==> src/rtl/hb_decimator_2.sv <==
// 11-tap half-band FIR with decimation by 2, 1s17 in/out. The pipeline is pre-add, multiply,
// then accumulate/round/saturate. Every 2nd accepted sample launches one output 3 clocks later.
module hb_decimator_2 #(
  parameter int unsigned OUT_PHASE = 1
) (
  input  logic               clk,
  input  logic               reset,
  input  logic               in_valid,
  input  logic signed [17:0] data_in,
  output logic signed [17:0] data_out,
  output logic               out_valid
);

  localparam logic LAUNCH_PHASE = 1'(OUT_PHASE);

  // Only the non-zero, symmetric coefficients are stored.
  localparam logic signed [17:0] H0 = 18'sd1638;
  localparam logic signed [17:0] H2 = -18'sd9830;
  localparam logic signed [17:0] H4 = 18'sd40960;
  localparam logic signed [17:0] H5 = 18'sd65536;

  localparam logic signed [39:0] ROUND  = 40'sd65536;
  localparam logic signed [39:0] SAT_HI = 40'sd131071;
  localparam logic signed [39:0] SAT_LO = -40'sd131072;

  logic signed [17:0] taps [11];
  logic               phase;
  logic               launch;
  logic               launch_q;
  logic               s1_valid;
  logic               s2_valid;

  logic signed [18:0] pre_0;
  logic signed [18:0] pre_2;
  logic signed [18:0] pre_4;
  logic signed [17:0] mid;

  logic signed [36:0] prod_0;
  logic signed [36:0] prod_2;
  logic signed [36:0] prod_4;
  logic signed [36:0] prod_5;

  logic signed [39:0] acc;
  logic signed [39:0] rounded;
  logic signed [17:0] sat;

  assign launch = in_valid && (phase == LAUNCH_PHASE);

  // NOTE: the delay line is a register chain, not a RAM, so clearing it in reset is cheap.
  // Clearing it keeps the first outputs after reset free of stale samples.
  always_ff @(posedge clk) begin
    if (!reset) begin
      for (int i = 0; i < 11; i++) taps[i] <= '0;
      phase <= 1'b0;
    end else if (in_valid) begin
      // NOTE: non-blocking assignments make every tap take its neighbour's old value.
      // With blocking assignments the chain would collapse in a single clock.
      taps[0] <= data_in;
      for (int i = 1; i < 11; i++) taps[i] <= taps[i-1];
      phase <= ~phase;
    end
  end

  // Valid tokens advance every clock. A later in_valid=0 therefore never stalls a launch.
  always_ff @(posedge clk) begin
    if (!reset) begin
      launch_q <= 1'b0;
      s1_valid <= 1'b0;
      s2_valid <= 1'b0;
    end else begin
      launch_q <= launch;
      s1_valid <= launch_q;
      s2_valid <= s1_valid;
    end
  end

  // Stage 1: fold the symmetric taps. The odd taps other than the centre are zero and are skipped.
  always_ff @(posedge clk) begin
    if (!reset) begin
      pre_0 <= '0;
      pre_2 <= '0;
      pre_4 <= '0;
      mid   <= '0;
    end else begin
      pre_0 <= 19'(taps[0]) + 19'(taps[10]);
      pre_2 <= 19'(taps[2]) + 19'(taps[8]);
      pre_4 <= 19'(taps[4]) + 19'(taps[6]);
      mid   <= taps[5];
    end
  end

  // Stage 2: full-precision products.
  always_ff @(posedge clk) begin
    if (!reset) begin
      prod_0 <= '0;
      prod_2 <= '0;
      prod_4 <= '0;
      prod_5 <= '0;
    end else begin
      prod_0 <= 37'(pre_0) * 37'(H0);
      prod_2 <= 37'(pre_2) * 37'(H2);
      prod_4 <= 37'(pre_4) * 37'(H4);
      prod_5 <= 37'(mid) * 37'(H5);
    end
  end

  // Stage 3 arithmetic: sum, round half up, clamp to the 1s17 range.
  always_comb begin
    // NOTE: every combinational output gets a default first so that no path can infer a latch.
    sat     = rounded[17:0];
    acc     = 40'(prod_0) + 40'(prod_2) + 40'(prod_4) + 40'(prod_5);
    rounded = (acc + ROUND) >>> 17;
    if (rounded > SAT_HI) begin
      sat = 18'sh1FFFF;
    end else if (rounded < SAT_LO) begin
      sat = 18'sh20000;
    end else begin
      sat = rounded[17:0];
    end
  end

  always_ff @(posedge clk) begin
    if (!reset) begin
      data_out  <= '0;
      out_valid <= 1'b0;
    end else begin
      out_valid <= s2_valid;
      if (s2_valid) data_out <= sat;
    end
  end

endmodule

==> config.mk <==
export PLATFORM = ihp-sg13g2
export DESIGN_NAME = hb_decimator_2
export DESIGN_NICKNAME = d
export VERILOG_FILES = /design/src/rtl/hb_decimator_2.sv
export SDC_FILE = /design/constraint.sdc
export NUM_CORES = 1
export LEC_CHECK = 0
export BUFFER_PORTS_ARGS = -buffer_cell sg13g2_buf_2
export CORE_ASPECT_RATIO = 1.2
export CORE_UTILIZATION = 60
export CTS_CLUSTER_DIAMETER = 120
export DETAILED_ROUTE_END_ITERATION = 8
export PLACE_DENSITY = 0.79
export SYNTH_ARGS = -nofsm -noshare
export SYNTH_HDL_FRONTEND = slang
export SYNTH_SLANG_ARGS = --single-unit
==> constraint.sdc <==
create_clock -name clk -period 9.6 [get_ports clk]
set_input_delay 0.96 -clock clk [delete_from_list [all_inputs] [get_ports clk]]
set_output_delay 0.96 -clock clk [all_outputs]
set_load 0.02 [all_outputs]
; Word level (Yosys, flattened, before mapping)
; Memories as Yosys holds them, arrays and structs flattened.
; Index checks and enable logic that the tools add are counted.
[word_totals]
rom_bits = 0
ram_bits = 198
latchBits = 0
ff_bits = 233
n_memories = 1
[op_classes]
div_mod_pow = 0
n_mul = 3
add_sub_neg = 7
eq_ne = 0
magnitude_cmp = 2
n_shift = 0
n_mux = 17
n_reduce_logical = 1
bitwise_logic = 12
[memory_table]
columns = name, depth, word_bits, rd, rd_ports_with_merged_regs, write_ports, line
row1 = taps, 11, 18, 11, 0, 11, 26  ; logic signed [17:0] taps [11];
[ops]
columns = op, n
row1 = 18-bit 2-to-1 mux, 13
row2 = 18-bit by 18-bit adder with 19-bit output, 3
row3 = "38-bit by 18-bit adder with 39-bit output, second input constant", 1
row4 = 37-bit by 34-bit adder with 38-bit output, 1
row5 = 35-bit by 36-bit adder with 37-bit output, 1
row6 = 31-bit by 34-bit adder with 35-bit output, 1
row7 = "19-bit by 14-bit multiplier with 33-bit output, second input constant", 1
row8 = "19-bit by 11-bit multiplier with 30-bit output, second input constant", 1
row9 = "19-bit by 4-bit multiplier with 23-bit output, second input constant", 1
row10 = "22-bit by 18-bit greater-than comparator with 1-bit output, second input constant", 1
row11 = "22-bit by 18-bit less-than comparator with 1-bit output, second input constant", 1
row12 = 1-bit bitwise OR, 11
row13 = 1-bit 2-to-1 mux, 4
row14 = 1-bit logical AND, 1
row15 = 1-bit NOT, 1

; Logic depth before layout (Yosys ltp)
; Gate-level depths: netlist of run 1.
[logic_depth]
depth_word = 7
mapped_depth = 33
mapped_depth_nobuf = 24

; Worst setup path before layout of run 1
; No wires, ideal clock.
[synth_timing]
path_kind = reg-to-reg
startpoint = reg pre_0[2]
endpoint = reg prod_0[28]
setup_slack_ns = 5.844
t_arrival_ns = 3.622
path_buffers = 8
stages_incl_launch_ff = 33
setup_time_ns = 0.134
cell_sequence = dfrbpq_1 buf_16 xor2_1 and3_1 buf_1 a21oi_2 a221oi_1 or3_2 buf_8 and2_1 buf_4 xnor2_1 mux2_1 a221oi_1 buf_4 o21ai_1 nor4_2 o21ai_1 buf_4 a221oi_1 nand2b_1 buf_8 nand2_1 a21oi_2 o21ai_1 a21oi_2 nand2b_2 a22oi_1 or2_1 nand3_1 buf_4 a221oi_1 a221oi_1
[synth_via]
elab_chain_cells = 1
[synth_lines]
columns = element, line
row1 = "start, declared", 33  ; logic signed [18:0] pre_0;
row2 = "start signal, assigned", 85  ; pre_0 <= 19'(taps[0]) + 19'(taps[10]);
row3 = 19-bit by 11-bit multiplier with 30-bit output, 100  ; prod_0 <= 37'(pre_0) * 37'(H0);
row4 = "end signal, assigned", 100
row5 = "end, declared", 38  ; logic signed [36:0] prod_0;
; No other way between the ends.
; A chain may end at the register's enable or synchronous reset.

; Final worst setup path of run 1
[layout_timing]
startpoint = reg pre_2[4]
endpoint = reg prod_2[31]
[layout_via]
elab_chain_cells = 1
[layout_lines]
columns = element, line
row1 = "start, declared", 34  ; logic signed [18:0] pre_2;
row2 = "start signal, assigned", 86  ; pre_2 <= 19'(taps[2]) + 19'(taps[8]);
row3 = 19-bit by 14-bit multiplier with 33-bit output, 101  ; prod_2 <= 37'(pre_2) * 37'(H2);
row4 = "end signal, assigned", 101
row5 = "end, declared", 39  ; logic signed [36:0] prod_2;
; No other way between the ends.

==> run metrics, run 1 <==
status finished, final reports clean; total gr overflow 0; Seq/Total Area, Yosys 31.8%; Crit Reg-Reg Endpoint prod_2[31]$_SDFF_PN0_; Final Hold Fails 0; Fillers 5376; headroom to the max-slew limit 81.3%; Die Width 326 um; design area 0.0649 sq mm; crit path DAT 4.97 ns; Yosys cell types 39; Nets 4999; number of global-route vias before repair 28600; HP Class reg -> reg; max incr delay on CP 0.31 ns; crit path kind reg -> reg; Routed Antenna Nets 0; Final period util 50.1%; Detailed Route WL 112000 um; Synth Warn # 2; initial antenna violation count 0; peak supply drop 0.00498 V; critical path startpoint category flip-flop; share of cells above drive strength 1 2.69%; largest net degree at the start of global routing 9; hold_buf cts 0; Power Total 0.00442 W; Layout area overhead 6.16%; DP Area 0.0619 sq mm; # setup viols final 0; HPWL after DPL 90000 um; Pre-Repair DR Iteration Count 5; Post-CTS Setup Repair Bufs 0; 1st-iter DRT viols 2128; hold path depth 1; Clock transition at path regs 0.03 ns; crit path max-delay cell type nand3_1; CTS tree done; wl on Metal2 61800 um; ant diodes 0; die height 385 um; Skew-Pair Late Insertion Delay 0.29 ns; Max Cap Viol 0; num ports 40; post-cts resize count 0; Leakage 2550 nW; max-fanout violation count 0; Slew Limit Fails 0; routed len/inst 22.5 um; Final Critical Period 4.81 ns; Port Buf Inserts 39; worst slew pin tran 0.468 ns; total clock sinks 397; clock buffer count from CTS 60; clk root buf buf_16; Worst Min Path Start s1_valid$_SDFF_PN0_; setup tns final 0 ns; top cell type by total area after synthesis dfrbpq_1; r2r setup slk 4.79 ns; Top FF cell, synth dfrbpq_1; vias per cell 6.11; Initial Util 60.5%; via count 30400; worst r2r path cells 28; routed wire length on Metal4 6210 um; Worst Hold End s2_valid$_SDFF_PN0_; most numerous cell on the critical path o21ai_1; total die area 0.126 sq mm; Total Routing Usage GR 11.6%; core footprint 0.101 sq mm; main area contributors after synthesis dfrbpq_1, xnor2_1, a21oi_1; skew final 0.00983 ns; crit path capture type flip-flop; Metal3 wire length 44300 um; Tap Cells 0; Worst Path Required 9.76 ns; worst r2r src pre_2[4]$_SDFF_PN0_; Fmax 208 MHz; final hold slack 0.258 ns; Max FO, Critical Path 8; # rows 92; RSZ-0062 raised after global routing false; Synth Cell Area 0.0612 sq mm; CTS Buffer Depth 3; synthesized area per cell 13.0 sq um; H-Tree Depth 3; DR DRC count 0; Synth Register Bits 397; Synth top area share 31.8%; first-pass GRT wire length 180000 um; Synth Instances 4717; PwrDens 68.1 mW/mm^2; GPL Wtd Cong 0.507
[kinds of logic (layout without fill, tap and decap cells)]
kind of cell | Yosys count | count (layout) | share of synthesized area (%)
DFF | 397 | 397 | 31.8
other | 1 | 397 | 0.0119
and+or+nand+nor | 1926 | 1926 | 26.3
buffers and inverters | 675 | 546 | 8.96
muxes | 36 | 36 | 1.07
AOI/OAI and AO/OA | 1067 | 1067 | 17.3
xor gates and xnor gates | 615 | 615 | 14.6
[per-stage QoR]
step,cells,setup WS [ns],util [%]
2_1_floorplan,5113,5.84,-
3_3_place_gp,4916,5.10,61.2
4_1_cts,4984,4.91,64.2
6_report,4984,4.79,64.2
5_1_grt,4984,4.40,64.2
3_5_place_dp,4916,4.95,61.2
[final cells by class]
class / count / area [sq um] / share of cell area (%)
Inverter: 124 / 686 / 1.06
Tie cell: 397 / 2880 / 4.44
Multi-Input combinational cell: 3644 / 36200 / 55.8
Clock inverter: 1 / 5.44 / 0.00838
Sequential cell: 397 / 19400 / 30.0
Clock buffer: 67 / 3040 / 4.68
Timing Repair Buffer: 354 / 2640 / 4.07
[sequential cells by signal, summed over array words and instances, names as in the netlist]
register,count
data_out,18
launch_q,1
mid,18
out_valid,1
phase,1
pre_0,19
pre_2,19
pre_4,19
prod_0,29
prod_2,32
prod_4,22
prod_5,18
s1_valid,1
s2_valid,1
taps,198
[cells in the mapped netlist, types with 4 or more instances]
cell and count:
and3_1 21, nor2b_2 4, nand2b_1 323, buf_2 67, inv_2 6, inv_1 118
nor4_2 4, or2_1 67, and2_1 132, a21oi_1 467, nand3b_1 21, mux2_1 36
a21oi_2 8, a221oi_1 88, nand4_1 19, o21ai_1 363, nor3_1 83, a21o_1 71
a22oi_1 70, and4_1 5, or3_1 12, dfrbpq_1 397, buf_1 425, nor4_1 27
xor2_1 139, nand2_1 519, buf_4 37, nor2b_1 78, nor2_1 509, or4_1 9
buf_8 20, xnor2_1 476, nand3_1 87
[how the worst max path moves through the flow]
| stage | start | endpoint | slack, ns |
|---|---|---|---|
| floorplan | pre_0[2]$_SDFF_PN0_ | prod_0[28]$_SDFF_PN0_ | 5.84 |
| CTS | pre_2[4]$_SDFF_PN0_ | prod_2[31]$_SDFF_PN0_ | 4.91 |
| detailed placement | pre_2[4]$_SDFF_PN0_ | prod_2[31]$_SDFF_PN0_ | 4.95 |
| global placement | pre_2[4]$_SDFF_PN0_ | prod_2[31]$_SDFF_PN0_ | 5.10 |
| finish | pre_2[4]$_SDFF_PN0_ | prod_2[31]$_SDFF_PN0_ | 4.79 |
| global route | pre_2[4]$_SDFF_PN0_ | prod_2[31]$_SDFF_PN0_ | 4.40 |
[report_power, final]
group | internal [W] | switching, W | total, W
Combinational | 0.000238 | 0.000331 | 0.000570
Clock | 0.00101 | 0.000500 | 0.00152
Sequential | 0.00230 | 0.0000309 | 0.00233
[per-layer routing]
metal   vias up  GRT usage (%)  part of all wire [%]
Metal5        -              0                 0.029
Metal4       13          0.176                   5.5
Metal3     1038           16.2                    39
Metal2    13600           31.5                    55
Metal1    15800              -                     -
[cells in the final DEF, fill, tap and decap left out, drive strengths merged, types with 31 or more instances in the layout]
| cell | instances |
|---|---|
| tiehi | 397 |
| dfrbpq | 397 |
| inv | 125 |
| a21o | 71 |
| o21ai | 363 |
| nor4 | 31 |
| or2 | 67 |
| a221oi | 88 |
| mux2 | 36 |
| nor3 | 85 |
| a22oi | 70 |
| nor2 | 510 |
| xnor2 | 476 |
| a21oi | 475 |
| nand2b | 325 |
| and2 | 132 |
| buf | 421 |
| nor2b | 82 |
| nand3 | 87 |
| xor2 | 139 |
| nand2 | 519 |
[worst max-delay path, delay by kind of cell, from the launching register on]
family	cells	cell delay [ns]
muxes	1	0.20
xor gates and xnor gates	1	0.20
and+or+nand+nor	8	1.31
AOI/OAI and AO/OA	14	1.95
DFF	1	0.24
buffers and inverters	4	0.75
No activity file was read; power rests on OpenSTA's default activity.
==> run 2, diff against run 1 <==
Settings changed: ABC_AREA set to 1, CORE_UTILIZATION 60 to 58, PLACE_DENSITY 0.79 to 0.8.
Clock period 9.6 ns to 4.3 ns, I/O delays scaled along.
==> run 2 against run 1 <==
- critical path type unchanged
- maximum frequency up 39%
- via count decreased by 23%
- largest cell class unchanged
- worst setup slack worse by 3.9 ns
- clock power increased by 120%
==> run metrics, run 2 <==
status finished, final reports clean; headroom to the max-slew limit 85.0% (+3.7 points); clock buffer count from CTS 60 (unchanged); clk root buf buf_16; Max Cap Viol 0 (unchanged); most frequent cells in the layout nand2_1, inv_1, dfrbpq_1, tiehi, o21ai_1; via count 23300 (-23%); Synth Warn # 2 (unchanged); Fmax 289 MHz (+39%); # rows 85 (-7.6%); crit path kind reg -> reg; number of global-route vias before repair 22300 (-22%); cell with the most instances after synthesis nand2_1; crit path DAT 3.62 ns (-1.35 ns); routed len/inst 18.7 um (-17%); Synth top area share 38.0% (+6.2 points); post-cts resize count 0 (unchanged); Register Area 0.0194 sq mm (unchanged); H-Tree Depth 3 (unchanged); total die area 0.110 sq mm (-12%); Routed Antenna Nets 0 (unchanged); main area contributors after synthesis dfrbpq_1, nand2_1, xnor2_1; wl on Metal2 47400 um (-23%); peak supply drop 0.00417 V (-16%); skew final 0.00693 ns (-0.00290 ns); Slew Limit Fails 0 (unchanged); CTS tree done; Detailed Route WL 82400 um (-27%); HPWL after DPL 67100 um (-25%); Largest regs taps x198, prod_2 x32, prod_0 x29; Synth Instances 3947 (-16%); core footprint 0.0870 sq mm (-14%); share of cells above drive strength 1 4.66% (+2.0 points); critical path startpoint category flip-flop; total clock sinks 397 (unchanged); synthesized area per cell 13.0 sq um (about the same); Die Width 306 um (-6.2%); setup tns final 0 ns (unchanged); Top FF cell, synth dfrbpq_1; Reg power frac 52.5% (-0.3 points); Final period util 80.4% (+30 points); Fillers 4640 (-14%); routed wire length on Metal4 3410 um (-45%); top cell type by total area after synthesis dfrbpq_1; area of the multi-input gates 0.0269 sq mm (-26%); Synth Register Bits 397 (unchanged); most frequent cells after synthesis nand2_1, inv_1, dfrbpq_1; Skew-Pair Late Insertion Delay 0.29 ns (about the same); Final Critical Period 3.46 ns (-1.35 ns); max reg flops 198 (unchanged); hold path depth 2 (+1); Final Hold Fails 0 (unchanged); 1st-iter DRT viols 1184 (-44%); die height 360 um (-6.4%); Synth Cell Area 0.0511 sq mm (-16%); worst r2r path cells 28 (unchanged); Max FO, Critical Path 8 (unchanged); final hold slack 0.258 ns (-0.000882 ns); design area 0.0566 sq mm (-13%); Tap Cells 0 (unchanged); Layout area overhead 10.7%; GPL Wtd Cong 0.478 (-5.6%); Combinational Power Share 13.6% (+0.7 points); crit path capture type flip-flop; # setup viols final 0 (unchanged); NetSw 0.00196 W (+130%); DR DRC count 0 (unchanged); hold_buf cts 0 (unchanged); worst slew pin tran 0.376 ns (-0.0923 ns); Initial Util 58.8% (-1.7 points); internal power 0.00796 W (+120%); crit path max-delay cell type dfrbpq_1; max incr delay on CP 0.29 ns (-0.02 ns); vias per cell 5.29 (-13%); ant diodes 0 (unchanged); Worst Path Required 4.46 ns (-5.30 ns); worst setup margin 0.843 ns (-3.95 ns); Power Total 0.00992 W (+120%); Total Routing Usage GR 9.74% (-1.8 points); PwrDens 175 mW/mm^2 (+160%); Port Buf Inserts 39 (unchanged); power share of the clock group 33.9% (-0.4 points); total gr overflow 0 (unchanged); Clock transition at path regs 0.03 ns (about the same); Switching Share 19.7% (+0.20 points); HP Class reg -> reg; Yosys cell types 37 (-5.1%); Nets 4432 (-11%); initial antenna violation count 0 (unchanged); Seq/Total Area, Yosys 38.0% (+6.2 points); RSZ-0062 raised after global routing false; Pre-Repair DR Iteration Count 5 (unchanged); largest net degree at the start of global routing 9 (unchanged); most common cell after layout, fill and taps aside nand2_1; Post-CTS Setup Repair Bufs 0 (unchanged); max-fanout violation count 0 (unchanged); Leakage 2140 nW (-16%); Largest Register taps; Metal3 wire length 31600 um (-29%); DP Area 0.0536 sq mm (-13%); CTS Buffer Depth 3 (unchanged); first-pass GRT wire length 133000 um (-26%); Place WS 0.937 ns (-4.01 ns); num ports 40 (unchanged)
## run 2: cell count changes after synthesis, moves of 68 or more
cell / change
a21oi_1: -186
xor2_1: +72
xnor2_1: -166
nand2b_1: -239
nor2_1: -172
nand2_1: +232
a221oi_1: -86
buf_1: -312
and2_1: -94
inv_1: +422
nand2_2: +68
## run 2: power by group through the flow
| stage | Sequential, W | Clock [W] | Combinational (W) |
|---|---|---|---|
| 6_report | 0.00521 | 0.00337 | 0.00135 |
| 5_1_grt | 0.00522 | 0.00354 | 0.00151 |
| 4_1_cts | 0.00521 | 0.00340 | 0.00134 |
| 3_5_place_dp | 0.00525 | 0 | 0.00133 |
| 3_3_place_gp | 0.00525 | 0 | 0.00130 |
| 2_1_floorplan | 0.00523 | 0 | 0.00114 |
## run 2: final timing paths
check / from / end / slack (ns)
min: s1_valid$_SDFF_PN0_ / s2_valid$_SDFF_PN0_ / 0.26
max: pre_2[8]$_SDFF_PN0_ / prod_2[32]$_SDFF_PN0_ / 0.84
max reg2reg: pre_2[8]$_SDFF_PN0_ / prod_2[32]$_SDFF_PN0_ / 0.84
min reg2reg: s1_valid$_SDFF_PN0_ / s2_valid$_SDFF_PN0_ / 0.26
## run 2: cell type report
cell class	instances	share of cell area (%)
clock buffers	67	5.37
inverters	551	5.35
multi-input cells	2829	47.5
flip-flops and latches	397	34.3
tie cells	397	5.09
repair buffers	175	2.37
## run 2: worst max-delay path: cells and delay by family, from the launching register on
family / cells / cell delay (ns)
AO/OA/AOI/OAI: 4 / 0.38
AND/OR/NAND/NOR: 12 / 0.88
XOR/XNOR: 8 / 1.30
buffers and inverters: 4 / 0.47
flip-flops: 1 / 0.29
## run 2: logic make-up after synthesis
kind of cell | after synthesis | share of synthesized area, %
AND/OR/NAND/NOR | 1610 | 25.1
multiplexers | 1 | 0.0355
AO/OA/AOI/OAI | 697 | 12.7
XOR/XNOR | 521 | 14.8
buffers and inverters | 720 | 9.37
flip-flops | 397 | 38.0
other | 1 | 0.0142
## run 2: metal layers
| metal | track usage (%) | vias up |
|---|---|---|
| Metal1 | - | 13100 |
| Metal2 | 26.3 | 9784 |
| Metal3 | 13.6 | 495 |
| Metal4 | 0.307 | 2 |
| Metal5 | 0 | - |
## run 2: through the flow
| stage | instances | util, % |
|---|---|---|
| 6_report | 4416 | 65.1 |
| 5_1_grt | 4416 | 65.1 |
| 4_1_cts | 4416 | 65.1 |
| 3_5_place_dp | 4349 | 61.6 |
| 3_3_place_gp | 4349 | 61.6 |
| 2_1_floorplan | 4343 | - |
